<file path="src/rtl/code_loader.sv">
// Frames a UART byte stream (HEADER, N, 4*N data bytes, XOR checksum) into
// 32-bit instruction words and writes them to code memory at addresses 0,4,8...
module code_loader #(
  parameter int         DEPTH  = 32,
  parameter logic [7:0] HEADER = 8'hA5
) (
  input  logic        clk_i,
  input  logic        reset_i,
  input  logic        rx_valid_i,
  input  logic [7:0]  rx_data_i,
  output logic        mem_we_o,
  output logic [31:0] mem_addr_o,
  output logic [31:0] mem_wdata_o,
  output logic        loaded_o,
  output logic        error_o,
  output logic [2:0]  state_dbg_o
);

  typedef enum logic [2:0] {
    S_IDLE  = 3'd0,
    S_COUNT = 3'd1,
    S_DATA  = 3'd2,
    S_CSUM  = 3'd3,
    S_DONE  = 3'd4,
    S_ERR   = 3'd5
  } state_t;

  localparam logic [8:0] MAX_N = 9'(DEPTH);

  state_t      state_q, state_d;
  logic [7:0]  count_q, count_d;
  logic [7:0]  word_idx_q, word_idx_d;
  logic [1:0]  byte_idx_q, byte_idx_d;
  logic [7:0]  csum_q, csum_d;
  // Lanes 0..2 of the word being assembled; lane 3 comes straight from rx_data_i.
  logic [23:0] word_q, word_d;
  logic        mem_we_q, mem_we_d;
  logic [31:0] mem_addr_q, mem_addr_d;
  logic [31:0] mem_wdata_q, mem_wdata_d;
  logic        loaded_q, loaded_d;
  logic        error_q, error_d;

  logic is_header;
  assign is_header = (rx_data_i == HEADER);

  always_ff @(posedge clk_i) begin
    if (reset_i) begin
      state_q     <= S_IDLE;
      count_q     <= '0;
      word_idx_q  <= '0;
      byte_idx_q  <= '0;
      csum_q      <= '0;
      word_q      <= '0;
      mem_we_q    <= 1'b0;
      mem_addr_q  <= '0;
      mem_wdata_q <= '0;
      loaded_q    <= 1'b0;
      error_q     <= 1'b0;
    end else begin
      state_q     <= state_d;
      count_q     <= count_d;
      word_idx_q  <= word_idx_d;
      byte_idx_q  <= byte_idx_d;
      csum_q      <= csum_d;
      word_q      <= word_d;
      mem_we_q    <= mem_we_d;
      mem_addr_q  <= mem_addr_d;
      mem_wdata_q <= mem_wdata_d;
      loaded_q    <= loaded_d;
      error_q     <= error_d;
    end
  end

  always_comb begin
    state_d     = state_q;
    count_d     = count_q;
    word_idx_d  = word_idx_q;
    byte_idx_d  = byte_idx_q;
    csum_d      = csum_q;
    word_d      = word_q;
    mem_we_d    = 1'b0;
    mem_addr_d  = mem_addr_q;
    mem_wdata_d = mem_wdata_q;
    loaded_d    = loaded_q;
    error_d     = error_q;

    if (rx_valid_i) begin
      case (state_q)
        S_IDLE: begin
          if (is_header) begin
            state_d  = S_COUNT;
            error_d  = 1'b0;
            loaded_d = 1'b0;
          end
        end
        S_COUNT: begin
          if (rx_data_i == 8'd0 || {1'b0, rx_data_i} > MAX_N) begin
            state_d  = S_ERR;
            error_d  = 1'b1;
            loaded_d = 1'b0;
          end else begin
            count_d    = rx_data_i;
            word_idx_d = '0;
            byte_idx_d = '0;
            csum_d     = '0;
            state_d    = S_DATA;
          end
        end
        S_DATA: begin
          // HEADER-valued bytes here are plain data; only the byte count ends the frame.
          csum_d     = csum_q ^ rx_data_i;
          byte_idx_d = byte_idx_q + 2'd1;
          case (byte_idx_q)
            2'd0: word_d[7:0]   = rx_data_i;
            2'd1: word_d[15:8]  = rx_data_i;
            2'd2: word_d[23:16] = rx_data_i;
            default: begin
              mem_we_d    = 1'b1;
              mem_addr_d  = {22'd0, word_idx_q, 2'b00};
              mem_wdata_d = {rx_data_i, word_q};
              if (word_idx_q == count_q - 8'd1) begin
                state_d = S_CSUM;
              end else begin
                word_idx_d = word_idx_q + 8'd1;
              end
            end
          endcase
        end
        S_CSUM: begin
          if (rx_data_i == csum_q) begin
            state_d  = S_DONE;
            loaded_d = 1'b1;
          end else begin
            state_d  = S_ERR;
            error_d  = 1'b1;
            loaded_d = 1'b0;
          end
        end
        S_DONE: begin
          if (is_header) begin
            state_d  = S_COUNT;
            loaded_d = 1'b0;
            error_d  = 1'b0;
          end
        end
        S_ERR: begin
          if (is_header) begin
            state_d  = S_COUNT;
            error_d  = 1'b0;
            loaded_d = 1'b0;
          end
        end
        default: state_d = S_IDLE;
      endcase
    end
  end

  assign mem_we_o    = mem_we_q;
  assign mem_addr_o  = mem_addr_q;
  assign mem_wdata_o = mem_wdata_q;
  assign loaded_o    = loaded_q;
  assign error_o     = error_q;
  assign state_dbg_o = state_q;

endmodule

</file>
<file path="config.mk">
export PLATFORM = ihp-sg13g2
export DESIGN_NAME = code_loader
export DESIGN_NICKNAME = d
export VERILOG_FILES = /design/src/rtl/code_loader.sv
export SDC_FILE = /design/constraint.sdc
export NUM_CORES = 1
export LEC_CHECK = 0
export ABC_CLOCK_PERIOD_IN_PS = 1700
export BUFFER_PORTS_ARGS = -buffer_cell sg13g2_buf_4
export CORE_ASPECT_RATIO = 0.75
export CORE_MARGIN = 18
export CORE_UTILIZATION = 44
export DETAILED_ROUTE_END_ITERATION = 7
export PLACE_DENSITY = 0.65
export SYNTH_ARGS = -nofsm -noshare
export SYNTH_HDL_FRONTEND = slang
export SYNTH_SLANG_ARGS = --single-unit
</file>
<file path="constraint.sdc">
create_clock -name clk_i -period 1.7 [get_ports clk_i]
set_input_delay 0.34 -clock clk_i [delete_from_list [all_inputs] [get_ports clk_i]]
set_output_delay 0.34 -clock clk_i [all_outputs]
set_load 0.05 [all_outputs]
</file>
After elaboration in Yosys (flattened, before gate mapping)
Index checks and enable logic that the tools add are counted.
{ "classes": {"muxes": 21, "add_sub_neg": 3, "n_eq_ne": 17, "n_bitwise": 5, "magnitude_cmp": 1, "reduce_logical": 19} }
{ "op_table": {"columns": ["operator", "n"], "rows": [
  ["8-bit case mux with 2 select lines", 2],
  ["8-bit 2-to-1 mux", 3],
  ["3-bit AND reduction", 6],
  ["8-bit == test", 2],
  ["3-bit 2-to-1 mux", 4],
  ["2-bit inequality test, second input constant", 6],
  ["3-bit case mux with 4 select lines", 1],
  ["5-bit AND reduction", 2],
  ["3-bit OR reduction", 3],
  ["8-bit by 1-bit adder with 8-bit output, second input constant", 1],
  ["8-bit == test, second input constant", 1],
  ["8-bit by 6-bit > comparator with 1-bit output, second input constant", 1],
  ["8-bit zero test", 1],
  ["4-bit AND reduction", 2],
  ["8-bit by 1-bit subtractor with 8-bit output, second input constant", 1],
  ["8-bit XOR", 1],
  ["1-bit 2-to-1 mux", 7],
  ["3-bit by 2-bit == test with 1-bit output, second input constant", 2],
  ["3-bit == test, second input constant", 2],
  ["1-bit case mux with 3 select lines", 2],
  ["1-bit NOT", 4],
  ["2-bit case mux with 2 select lines", 1],
  ["3-bit by 1-bit == test with 1-bit output, second input constant", 1],
  ["3-bit zero test", 1],
  ["9 further kinds", 9]
]} }
{ "totals": {"register_bits": 96, "in_bits": 11, "output_inout_bits": 70} }

Depth between registers and ports, before layout
Gate-level depths: netlist of the first run.
{ "logic_depth": {"depth_word": 5, "depth_mapped": 10, "depth_no_buf": 7} }

Worst setup path after synthesis of the first run
OpenSTA, ideal clock, no wires.
{ "synth_path": {"path_kind": "flip-flop to flip-flop", "startpoint": "reg state_q[1], in the netlist state_dbg_o[1]", "endpoint": "reg word_idx_q[7]", "t_required_ns": 1.573, "stages_incl_launch_ff": 10, "synth_period_minus_slack_ns": 1.491, "path_buffers": 2, "setup_slack_ns": 0.209, "arrival_time_ns": 1.364, "cell_sequence": "dfrbpq_1 > buf_4 > nor2b_2 > nand2_2 > nor3_2 > nand2b_1 > a21o_1 > buf_4 > or3_2 > o21ai_1"} }
{ "synth_via": {"elab_chain_cells": 3, "elab_cells_between_ends": 8, "cone_classes": "5 x eq/ne; 1 x mux; 2 x reduce/logical"} }
{ "synth_lines": {"columns": ["element", "line_no", "source"], "rows": [
  ["from (decl)", "30", "state_t state_q, state_d;"],
  ["from (signal assigned)", "60", "state_q <= state_d;"],
  ["3-bit by 2-bit == test with 1-bit output or 3-bit by 1-bit == test with 1-bit output (tied branches)", "88", "case (state_q)"],
  ["2-bit inequality test (no line) or 2-bit nonzero test (tied branches)", null, null],
  ["5-bit AND reduction (no line)", null, null],
  ["to (signal assigned)", "62", "word_idx_q <= word_idx_d;"],
  ["to (decl)", "32", "logic [7:0] word_idx_q, word_idx_d;"]
]} }
Several ways; a longest one is shown, not always the timed one.
A chain may end at the register's enable or synchronous reset.

Worst setup path in the final report of the first run
{ "layout_path": {"startpoint": "reg count_q[3]", "endpoint": "reg word_idx_q[7]"} }
{ "layout_via": {"elab_chain_cells": 4} }
{ "layout_lines": {"columns": ["element", "line_no", "source"], "rows": [
  ["from (decl)", "31", "logic [7:0] count_q, count_d;"],
  ["from (signal assigned)", "61", "count_q <= count_d;"],
  ["8-bit by 1-bit subtractor with 8-bit output", "121", "if (word_idx_q == count_q - 8'd1) begin"],
  ["8-bit == test", "121", null],
  ["2-bit inequality test (no line)", null, null],
  ["5-bit AND reduction (no line)", null, null]
]} }
No other way between the ends.

==> results of run 1 <==
## synth_stat cells, drive strengths merged
cell type and number:
xor2 2, and3 1, mux2 8, or4 2, nand2 139, inv 10, nor2b 14, nand3 9
a22oi 2, nand4 9, tielo 1, nand3b 1, buf 69, nand2b 11, nor4 3, a21oi 84
or2 1, tiehi 1, and2 11, a221oi 2, nor2 31, dfrbpq 96, a21o 5, xnor2 11
nor3 18, or3 3, o21ai 27, and4 1
## registers in the layout, indices dropped and copies added, names as in the netlist, 2 cells and up
| name | cells |
|---|---|
| byte_idx_q | 2 |
| mem_addr_o | 8 |
| state_dbg_o | 3 |
| count_q | 8 |
| csum_q | 8 |
| word_q | 24 |
| mem_wdata_o | 32 |
| word_idx_q | 8 |
## metal layers
| metal | track usage (%) | share of wire, % | wire length (microns) |
|---|---|---|---|
| Metal2 | 16.65 | 48 | 8406 |
| Metal3 | 13.79 | 50 | 8664 |
| Metal4 | 0.01353 | 1.8 | 314 |
| Metal5 | 0 | 0 | 0 |
## worst reg2reg max path: stages (launching register included)
cell and delay, ns:
dfrbpq_1 0.21, nor4_2 0.23, buf_2 0.16, a21o_1 0.11, and4_2 0.19, a21oi_1 0.06
o21ai_1 0.11, buf_1 0.20, a21oi_1 0.07, o21ai_1 0.11
## cell type report
cell class	count	area, sq um
timing repair buffer	106	1198
clock buffer	17	749.3
fill	1104	8707
sequential	96	4703
multi-input combinational	395	3574
tie	120	870.9
inverter	10	54.43
## stage by stage
step	worst slack [ns]	utilization, %	instances	hold slack, ns	area (sq um)
floorplan	0.2089	-	690	0.2628	9814
global placement	0.1149	52.33	726	0.2767	10390
detailed placement	0.03998	52.33	726	0.2758	10390
CTS	0.03038	56.10	743	0.1768	11140
global route	0.01630	56.15	744	0.1660	11150
finish	0.1172	56.15	744	0.1863	11150
## repair_timing
action	4_1_cts	5_1_grt
endpoints found under the setup margin	0	7
setup buffers	0	1
endpoints found under the hold margin	0	0
## power by group through the flow
stage	Clock [mW]	Combinational, mW	Sequential (mW)
finish	2.06	0.292	3.10
CTS	2.10	0.282	3.10
global placement	0	0.280	3.13
detailed placement	0	0.281	3.13
global route	2.18	0.320	3.11
floorplan	0	0.216	3.14
## how the worst max path moves through the flow
stage,startpoint,to,depth (start not counted)
floorplan,state_dbg_o[1],word_idx_q[7],9
detailed placement,count_q[0],word_idx_q[0],8
finish,count_q[3],word_idx_q[7],9
global route,count_q[3],word_idx_q[7],9
global placement,count_q[0],word_idx_q[0],8
CTS,count_q[0],word_idx_q[0],8
## logic make-up (layout without fill, tap and decap cells)
| logic type | after synthesis | in the layout | share of synthesized area (%) |
|---|---|---|---|
| and+or+nand+nor | 254 | 254 | 23.48 |
| AOI/OAI and AO/OA | 120 | 120 | 12.64 |
| muxes | 8 | 8 | 1.681 |
| DFF | 96 | 96 | 52.50 |
| other | 2 | 120 | 0.1620 |
| buffers and inverters | 79 | 133 | 7.434 |
| xor gates and xnor gates | 13 | 13 | 2.107 |
==> results.py, run 1 <==
metrics = {
    "status": {
        "run_status": "finished, violations left",
        "violations": "fanout limit",
    },
    "final_layout": {
        "fin_nets": 757,
        "syn2layout_area_growth_pct": 24.47,
        "final_common_cell": "nand2_1",
        "n_antenna_cell": 0,
        "mostFrequentLayoutCells": "nand2_1 (137), dfrbpq_1 (96), tiehi (96)",
        "drive_gt1_share_pct": 12.63,
    },
    "yosys": {
        "synthTopCellsByArea": "dfrbpq_1 (53%), nand2_1 (11%), a21oi_1 (8.3%), buf_1 (4.3%), o21ai_1 (2.7%)",
        "syn_inst": 572,
        "synth-seq-area-share_pct": 52.50,
        "syn-cell-area_sq_um": 8958,
        "yosys.area.top_type": "dfrbpq_1",
        "synthDominantCellAreaShare_pct": 52.50,
        "synth_warnings": 1,
        "synth-seq-cells": 96,
        "postSynthAreaPerCell_sq_um": 15.66,
        "yosysUniqueCellTypes": 39,
    },
    "clock_network": {
        "cts.reportedPaths.clkPinSlew_ns": 0.03,
        "cts.sinks": 96,
        "cts_made_buffers": 17,
        "cts_resized": 0,
        "cts_tree": "built",
        "clockBufferDepth": 2,
        "root_buffer": "buf_8",
        "holdBufCountCts": 0,
        "clock_latency_ns": 0.30,
        "h-tree-depth": 4,
    },
    "sta": {
        "setup_viol": 0,
        "hold_violations": 0,
        "clock_skew_ns": 0.004752,
        "tightest_slew_ns": 0.2687,
        "fin_tns_setup_ns": 0,
        "slew_violations": 0,
        "slew-limit-headroom_pct": 89.29,
        "fanout_violations": 1,
        "fmax_ghz": 0.6318,
        "rsz0062_at_grt": "no",
        "post-route-period-util_pct": 93.11,
        "layout_min_cycle_time_ns": 1.583,
    },
    "die": {
        "die_y_microns": 159.6,
        "start_util_pct": 45.11,
        "ios": 81,
        "coreArea_sq_um": 19860,
        "die-area_sq_um": 32030,
        "rows": 32,
        "nWellTaps": 0,
        "fp.dieW_microns": 200.8,
    },
    "grt": {
        "gr-total-overflow": 0,
        "grt_pass1_wl_microns": 28030,
        "antenna_found_initial": 0,
        "grtUsageTotal_pct": 7.564,
        "grt_pass1_vias": 4360,
        "grt_max_degree": 17,
    },
    "place": {
        "place.gp.congestion": 0.5608,
        "hpwl_microns": 13850,
        "io_buffers": 56,
    },
    "power": {
        "power.total_mw": 5.459,
        "power.share.sequential_pct": 56.9,
        "p_sw_mw": 0.8871,
        "intPower_mw": 4.571,
        "clkPwrFrac_pct": 37.8,
        "p_per_area_nw_per_um2": 489.6,
        "vdd_drop_max_uv": 5830,
        "pwr-share-comb_pct": 5.3,
        "leakagePower_nw": 602.1,
        "p_sw_share_pct": 16.25,
    },
    "critical_path": {
        "cp_top_family": "compound AO/OA/AOI/OAI gates",
        "r2r_start": "count_q[3]",
        "setup.worst_path.start_class": "register",
        "arrival_ns": 1.74,
        "slowest_stage": "nor4_2",
        "timing.rr.end": "word_idx_q[7]",
        "path_cells": "nor4_2 > buf_2 > a21o_1 > and4_2 > a21oi_1 > o21ai_1 > buf_1 > a21oi_1 > o21ai_1",
        "cpPeakStageDelay_ns": 0.23,
        "rrSetupSlack_ns": 0.12,
        "endpoint_kind": "register",
        "critPathMaxFanout": 7,
        "cp_data_required_time_ns": 1.86,
        "critPathBufInv": 2,
        "path_class": "reg -> reg",
        "r2r_cells": 9,
    },
    "routing": {
        "wl_microns": 17390,
        "drt-initial-drc-count": 157,
        "vias_per_cell": 5.391,
        "wire_per_inst_microns": 23.37,
        "drc": 0,
        "ant_nets": 0,
        "dr_total_vias": 4011,
        "first_pass_iters": 4,
    },
    "worst_hold_path": {
        "hold-path-cell-count": 2,
        "min_to": "state_dbg_o[2]",
        "hold_class": "in -> reg",
        "min-delay-start": "reset_i",
    },
    "run": {
        "maxCapViolCount": 0,
    },
}
Note: power is estimated with default switching activity, not from simulation.
==> run 2, diff against run 1 <==
Settings changed: CORE_ASPECT_RATIO 0.75 to 1.2.
==> run 2 against run 1 <==
Effect of this change:
- utilization decreased by 0.64 points
- hold slack better by 0.018 ns
- the run still ends with fanout limit unresolved
- clock-buffer cell count stayed put
- highest routed layer unchanged
- clock power is essentially flat
- clock skew rose by 0.0028 ns
- critical path depth is 1 higher
==> results.py, run 2 (same netlist as run 1, synthesis figures left out) <==
metrics = {
    "status": {
        "run_status": "finished, violations left",
        "violations": "fanout limit",
    },
    "critical_path": {
        "crit_end": "word_idx_q[4]",
        "arrival_ns": 1.68,
        "setup.worst_path.start_class": "register",
        "timing.rr.end": "word_idx_q[4]",
        "rrSetupSlack_ns": 0.19,
        "critPathMaxFanout": 7,
        "r2r_cells": 10,
        "cp_data_required_time_ns": 1.87,
        "cp-startpoint": "count_q[1]",
        "endpoint_kind": "register",
        "path_class": "reg -> reg",
        "r2r_start": "count_q[1]",
    },
    "die": {
        "ios": 81,
        "die-area_sq_um": 31970,
        "start_util_pct": 44.60,
        "coreArea_sq_um": 20090,
        "fp.dieW_microns": 166.3,
        "die_y_microns": 192.3,
        "nWellTaps": 0,
        "rows": 41,
    },
    "clock_network": {
        "cts.sinks": 96,
        "cts_tree": "built",
        "clockBufferDepth": 2,
        "root_buffer": "buf_8",
        "cts_made_buffers": 17,
        "cts.reportedPaths.clkPinSlew_ns": 0.03,
        "h-tree-depth": 4,
        "clock_latency_ns": 0.30,
    },
    "worst_hold_path": {
        "hold_class": "in -> reg",
    },
    "sta": {
        "layout_min_cycle_time_ns": 1.513,
        "post-route-period-util_pct": 88.99,
        "fanout_violations": 1,
        "fmax_ghz": 0.6610,
        "fin_tns_setup_ns": 0,
        "slew-limit-headroom_pct": 88.70,
        "setup_viol": 0,
        "slew_violations": 0,
        "rsz0062_at_grt": "no",
        "clock_skew_ns": 0.007592,
        "hold_violations": 0,
        "tightest_slew_ns": 0.2832,
    },
    "grt": {
        "grt_max_degree": 17,
        "grtUsagemetal3_pct": 10.73,
        "grt_pass1_vias": 4052,
        "top_usage_layer": "Metal2",
        "grt_use_metal2_pct": 19.51,
        "grtUsageTotal_pct": 7.264,
        "gr-total-overflow": 0,
        "antenna_found_initial": 0,
        "use_metal4_pct": 0,
        "grt_pass1_wl_microns": 26480,
    },
    "power": {
        "vdd_drop_max_uv": 12070,
        "power.share.sequential_pct": 56.9,
        "leakagePower_nw": 615.4,
        "p_sw_mw": 0.8869,
        "pwr-share-comb_pct": 5.3,
        "p_sw_share_pct": 16.25,
        "clkPwrFrac_pct": 37.8,
        "power.total_mw": 5.458,
        "p_per_area_nw_per_um2": 489.5,
        "intPower_mw": 4.571,
    },
    "routing": {
        "drt-initial-drc-count": 154,
        "ant_nets": 0,
        "dr_total_vias": 4052,
        "wl_microns": 16800,
        "first_pass_iters": 4,
        "vias_per_cell": 5.432,
        "drc": 0,
        "wire_per_inst_microns": 22.52,
    },
    "final_layout": {
        "seqCellArea_sq_um": 4703,
        "num-fill-cells": 1124,
        "final_common_cell": "nand2_1",
        "drive_gt1_share_pct": 12.33,
        "final_cell_area_sq_um": 11150,
        "instances_no_fill": 746,
        "largest_reg_flops": 32,
        "syn2layout_area_growth_pct": 24.47,
        "final_core_util_pct": 55.51,
        "multiInputGateArea_sq_um": 3574,
        "n_antenna_cell": 0,
        "mostFrequentLayoutCells": "nand2_1 (137), dfrbpq_1 (96), tiehi (96)",
        "fin_nets": 759,
    },
    "place": {
        "io_buffers": 56,
        "dpl_cell_area_sq_um": 10380,
        "hpwl_microns": 13150,
        "place.gp.congestion": 0.5549,
        "dp_cells": 727,
    },
    "run": {
        "maxCapViolCount": 0,
    },
}
==> run 2: cell count changes in the layout (fill, tap and decap cells not counted), sizes merged <==
cell  before  now
buf      123  125
==> run 2: metrics by stage <==
stage                     worst slack [ns]  hold slack [ns]
after floorplan                     0.2089           0.2628
after global placement              0.1613           0.2741
after detailed placement            0.1448           0.2751
after CTS                           0.1293           0.1783
after global routing               0.03836           0.2020
final                               0.1873           0.2048
==> run 2: worst min path at each step <==
stage | cells past startpoint | to | from
after floorplan | 1 | count_q[7] | count_q[7]
after global placement | 1 | count_q[7] | count_q[7]
after detailed placement | 1 | count_q[7] | count_q[7]
after CTS | 2 | count_q[4] | reset_i
after global routing | 2 | count_q[4] | reset_i
final | 2 | count_q[4] | reset_i
==> run 2: final cells by class <==
cell class / count / share of cell area [%]
Sequential cell: 96 / 42.18
Multi-Input combinational cell: 395 / 32.06
Timing Repair Buffer: 108 / 10.74
Tie cell: 120 / 7.811
Clock buffer: 17 / 6.721
Inverter: 10 / 0.4882
==> run 2: power by group through the flow <==
| stage | clock network (mW) | registers, mW | logic, mW |
|---|---|---|---|
| final | 2.06 | 3.10 | 0.291 |
| after global routing | 2.18 | 3.10 | 0.320 |
| after CTS | 2.10 | 3.10 | 0.283 |
| after detailed placement | 0 | 3.13 | 0.282 |
| after global placement | 0 | 3.13 | 0.279 |
| after floorplan | 0 | 3.14 | 0.216 |
==> run 2: worst max-delay path, stage by stage, from the launching register on <==
cell and delay, ns:
dfrbpq_1 0.21, nor4_2 0.14, buf_2 0.13, buf_1 0.09
nand2_1 0.07, mux2_2 0.16, a21oi_1 0.15, o21ai_1 0.09
buf_1 0.15, o21ai_1 0.14, o21ai_1 0.06
==> run 2: per-layer routing <==
layer / vias up / wire length, microns / part of all wire [%]
Metal5: - / 0 / 0
Metal4: 0 / 259 / 1.5
Metal3: 55 / 7058 / 42
Metal2: 1822 / 9481 / 56
Metal1: 2175 / - / -
==> run 2: timing repair <==
action / CTS / global route
endpoints found under the hold margin: 0 / 0
hold buffers: 0 / 0
setup buffers: 0 / 2
endpoints found under the setup margin: 0 / 4
resized for setup: 0 / 0
==> run 3, diff against run 2 <==
Settings changed: CORE_ASPECT_RATIO 1.2 to 0.75, PLACE_DENSITY 0.65 to not set, PLACE_DENSITY_LB_ADDON set to 0.25.
==> run 3 against run 2 <==
Effect of this change:
- the run still ends with fanout limit unresolved
- cell count increased by 0.13%
- die area increased by 0.20%
- non-clock buffer count increased by 1
- sequential share of layout area decreased by 0.075 points
- flip-flop and latch count unchanged
- global-route usage increased by 0.27 points
- maximum frequency decreased by 2.6%
==> results.py, run 3 (same netlist as run 1, synthesis figures left out) <==
metrics = {
    "routing": {
        "dr_total_vias": 4072,
        "vias_per_cell": 5.451,
        "wl_metal4_microns": 572,
        "ant_nets": 0,
        "route.metal3.wl_microns": 8615,
        "first_pass_iters": 4,
        "drt-initial-drc-count": 189,
        "wl_microns": 17460,
        "drc": 0,
        "wire_per_inst_microns": 23.37,
        "wl_metal2_microns": 8267,
    },
    "die": {
        "die-area_sq_um": 32030,
        "ios": 81,
        "die_y_microns": 159.6,
        "coreArea_sq_um": 19860,
        "nWellTaps": 0,
        "start_util_pct": 45.11,
        "fp.dieW_microns": 200.8,
        "rows": 32,
    },
    "sta": {
        "post-route-period-util_pct": 91.37,
        "fmax_ghz": 0.6438,
        "setup_viol": 0,
        "fanout_violations": 1,
        "slew-limit-headroom_pct": 88.79,
        "hold_violations": 0,
        "setup_ws_ns": 0.1467,
        "tightest_slew_ns": 0.2812,
        "layout_min_cycle_time_ns": 1.553,
        "rsz0062_at_grt": "no",
        "clock_skew_ns": 0.01252,
        "fin_tns_setup_ns": 0,
        "whs_ns": 0.2375,
        "slew_violations": 0,
    },
    "critical_path": {
        "endpoint_kind": "register",
        "slowest_stage": "nor4_2",
        "critPathBufInv": 1,
        "path_cells": "nor4_2 > buf_2 > nand2_1 > mux2_2 > a21o_1 > a21o_1 > or3_2 > o21ai_1",
        "crit_top_cell": "a21o_1",
        "arrival_ns": 1.71,
        "setup.worst_path.start_class": "register",
        "r2r_cells": 8,
        "cpPeakStageDelay_ns": 0.23,
        "path_class": "reg -> reg",
        "cp_top_family": "simple AND/OR/NAND/NOR gates",
        "rrSetupSlack_ns": 0.15,
        "cp_data_required_time_ns": 1.85,
        "critPathMaxFanout": 7,
        "worstSetupPathDepth": 8,
    },
    "final_layout": {
        "final_common_cell": "nand2_1",
        "drive_gt1_share_pct": 12.45,
        "final_core_util_pct": 56.25,
        "mostFrequentLayoutCells": "nand2_1 (137), dfrbpq_1 (96), tiehi (96)",
        "seqCellArea_sq_um": 4703,
        "fin_nets": 760,
        "syn2layout_area_growth_pct": 24.69,
        "n_antenna_cell": 0,
        "multiInputGateArea_sq_um": 3574,
        "final_cell_area_sq_um": 11170,
        "largest_reg_flops": 32,
        "num-fill-cells": 1085,
    },
    "power": {
        "p_per_area_nw_per_um2": 489.5,
        "leakagePower_nw": 603.5,
        "vdd_drop_max_uv": 18910,
    },
    "grt": {
        "antenna_found_initial": 0,
        "grt_pass1_wl_microns": 27960,
        "grt_pass1_vias": 4336,
        "grt_max_degree": 17,
        "grtUsageTotal_pct": 7.534,
        "gr-total-overflow": 0,
    },
    "place": {
        "post-place-ws_ns": 0.07170,
        "hpwl_microns": 13810,
        "dpl_cell_area_sq_um": 10400,
        "place.gp.congestion": 0.5262,
        "io_buffers": 56,
    },
    "clock_network": {
        "root_buffer": "buf_8",
        "cts_made_buffers": 17,
        "clock_latency_ns": 0.30,
        "holdBufCountCts": 0,
        "cts.reportedPaths.clkPinSlew_ns": 0.03,
        "cts_tree": "built",
        "h-tree-depth": 4,
        "clockBufferDepth": 2,
        "cts.sinks": 96,
    },
    "run": {
        "maxCapViolCount": 0,
    },
    "status": {
        "violations": "fanout limit",
        "run_status": "finished, violations left",
    },
    "worst_hold_path": {
        "hold_class": "in -> reg",
        "hold-path-cell-count": 3,
    },
}
## run 3: metal layers
layer / vias to the layer above / global-route usage [%] / share of wire, %
Metal1: 2172 / - / -
Metal2: 1803 / 16.65 / 47
Metal5: - / 0 / 0
Metal4: 2 / 0 / 3.3
Metal3: 95 / 13.69 / 49
## run 3: repair_timing
item / in CTS / in global routing
setup buffers: 0 / 2
gates resized for setup: 0 / 1
setup endpoints to repair: 0 / 7
## run 3: path summary, 6_finish.rpt
check	start	endpoint
worst max-delay path	count_q[3]	word_idx_q[7]
worst max register to register	count_q[3]	word_idx_q[7]
worst min register to register	count_q[7]	count_q[7]
worst min-delay path	rx_data_i[3]	word_q[3]
## run 3: tightest hold or removal path: cells and delay by family
kind            cells  cell delay, ns
simple gates        1            0.04
buf+inv             1            0.07
compound gates      1            0.05
## run 3: final cells by class
class / count / share of cell area, %
Multi-Input combinational cell: 395 / 32.00
Clock buffer: 17 / 6.709
Tie cell: 120 / 7.797
Inverter: 10 / 0.4873
Timing Repair Buffer: 109 / 10.90
Sequential cell: 96 / 42.11
## run 3: power breakdown
part	switching [mW]	internal, mW	total (mW)
sequential	0.0139	3.09	3.10
combinational	0.220	0.0735	0.294
clock	0.661	1.41	2.07
## run 3: through the flow
stage          power [mW]  instances
3_5_place_dp        3.416        728
2_1_floorplan       3.360        690
5_1_grt             5.624        747
6_report            5.467        747
3_3_place_gp        3.413        728
4_1_cts             5.496        745
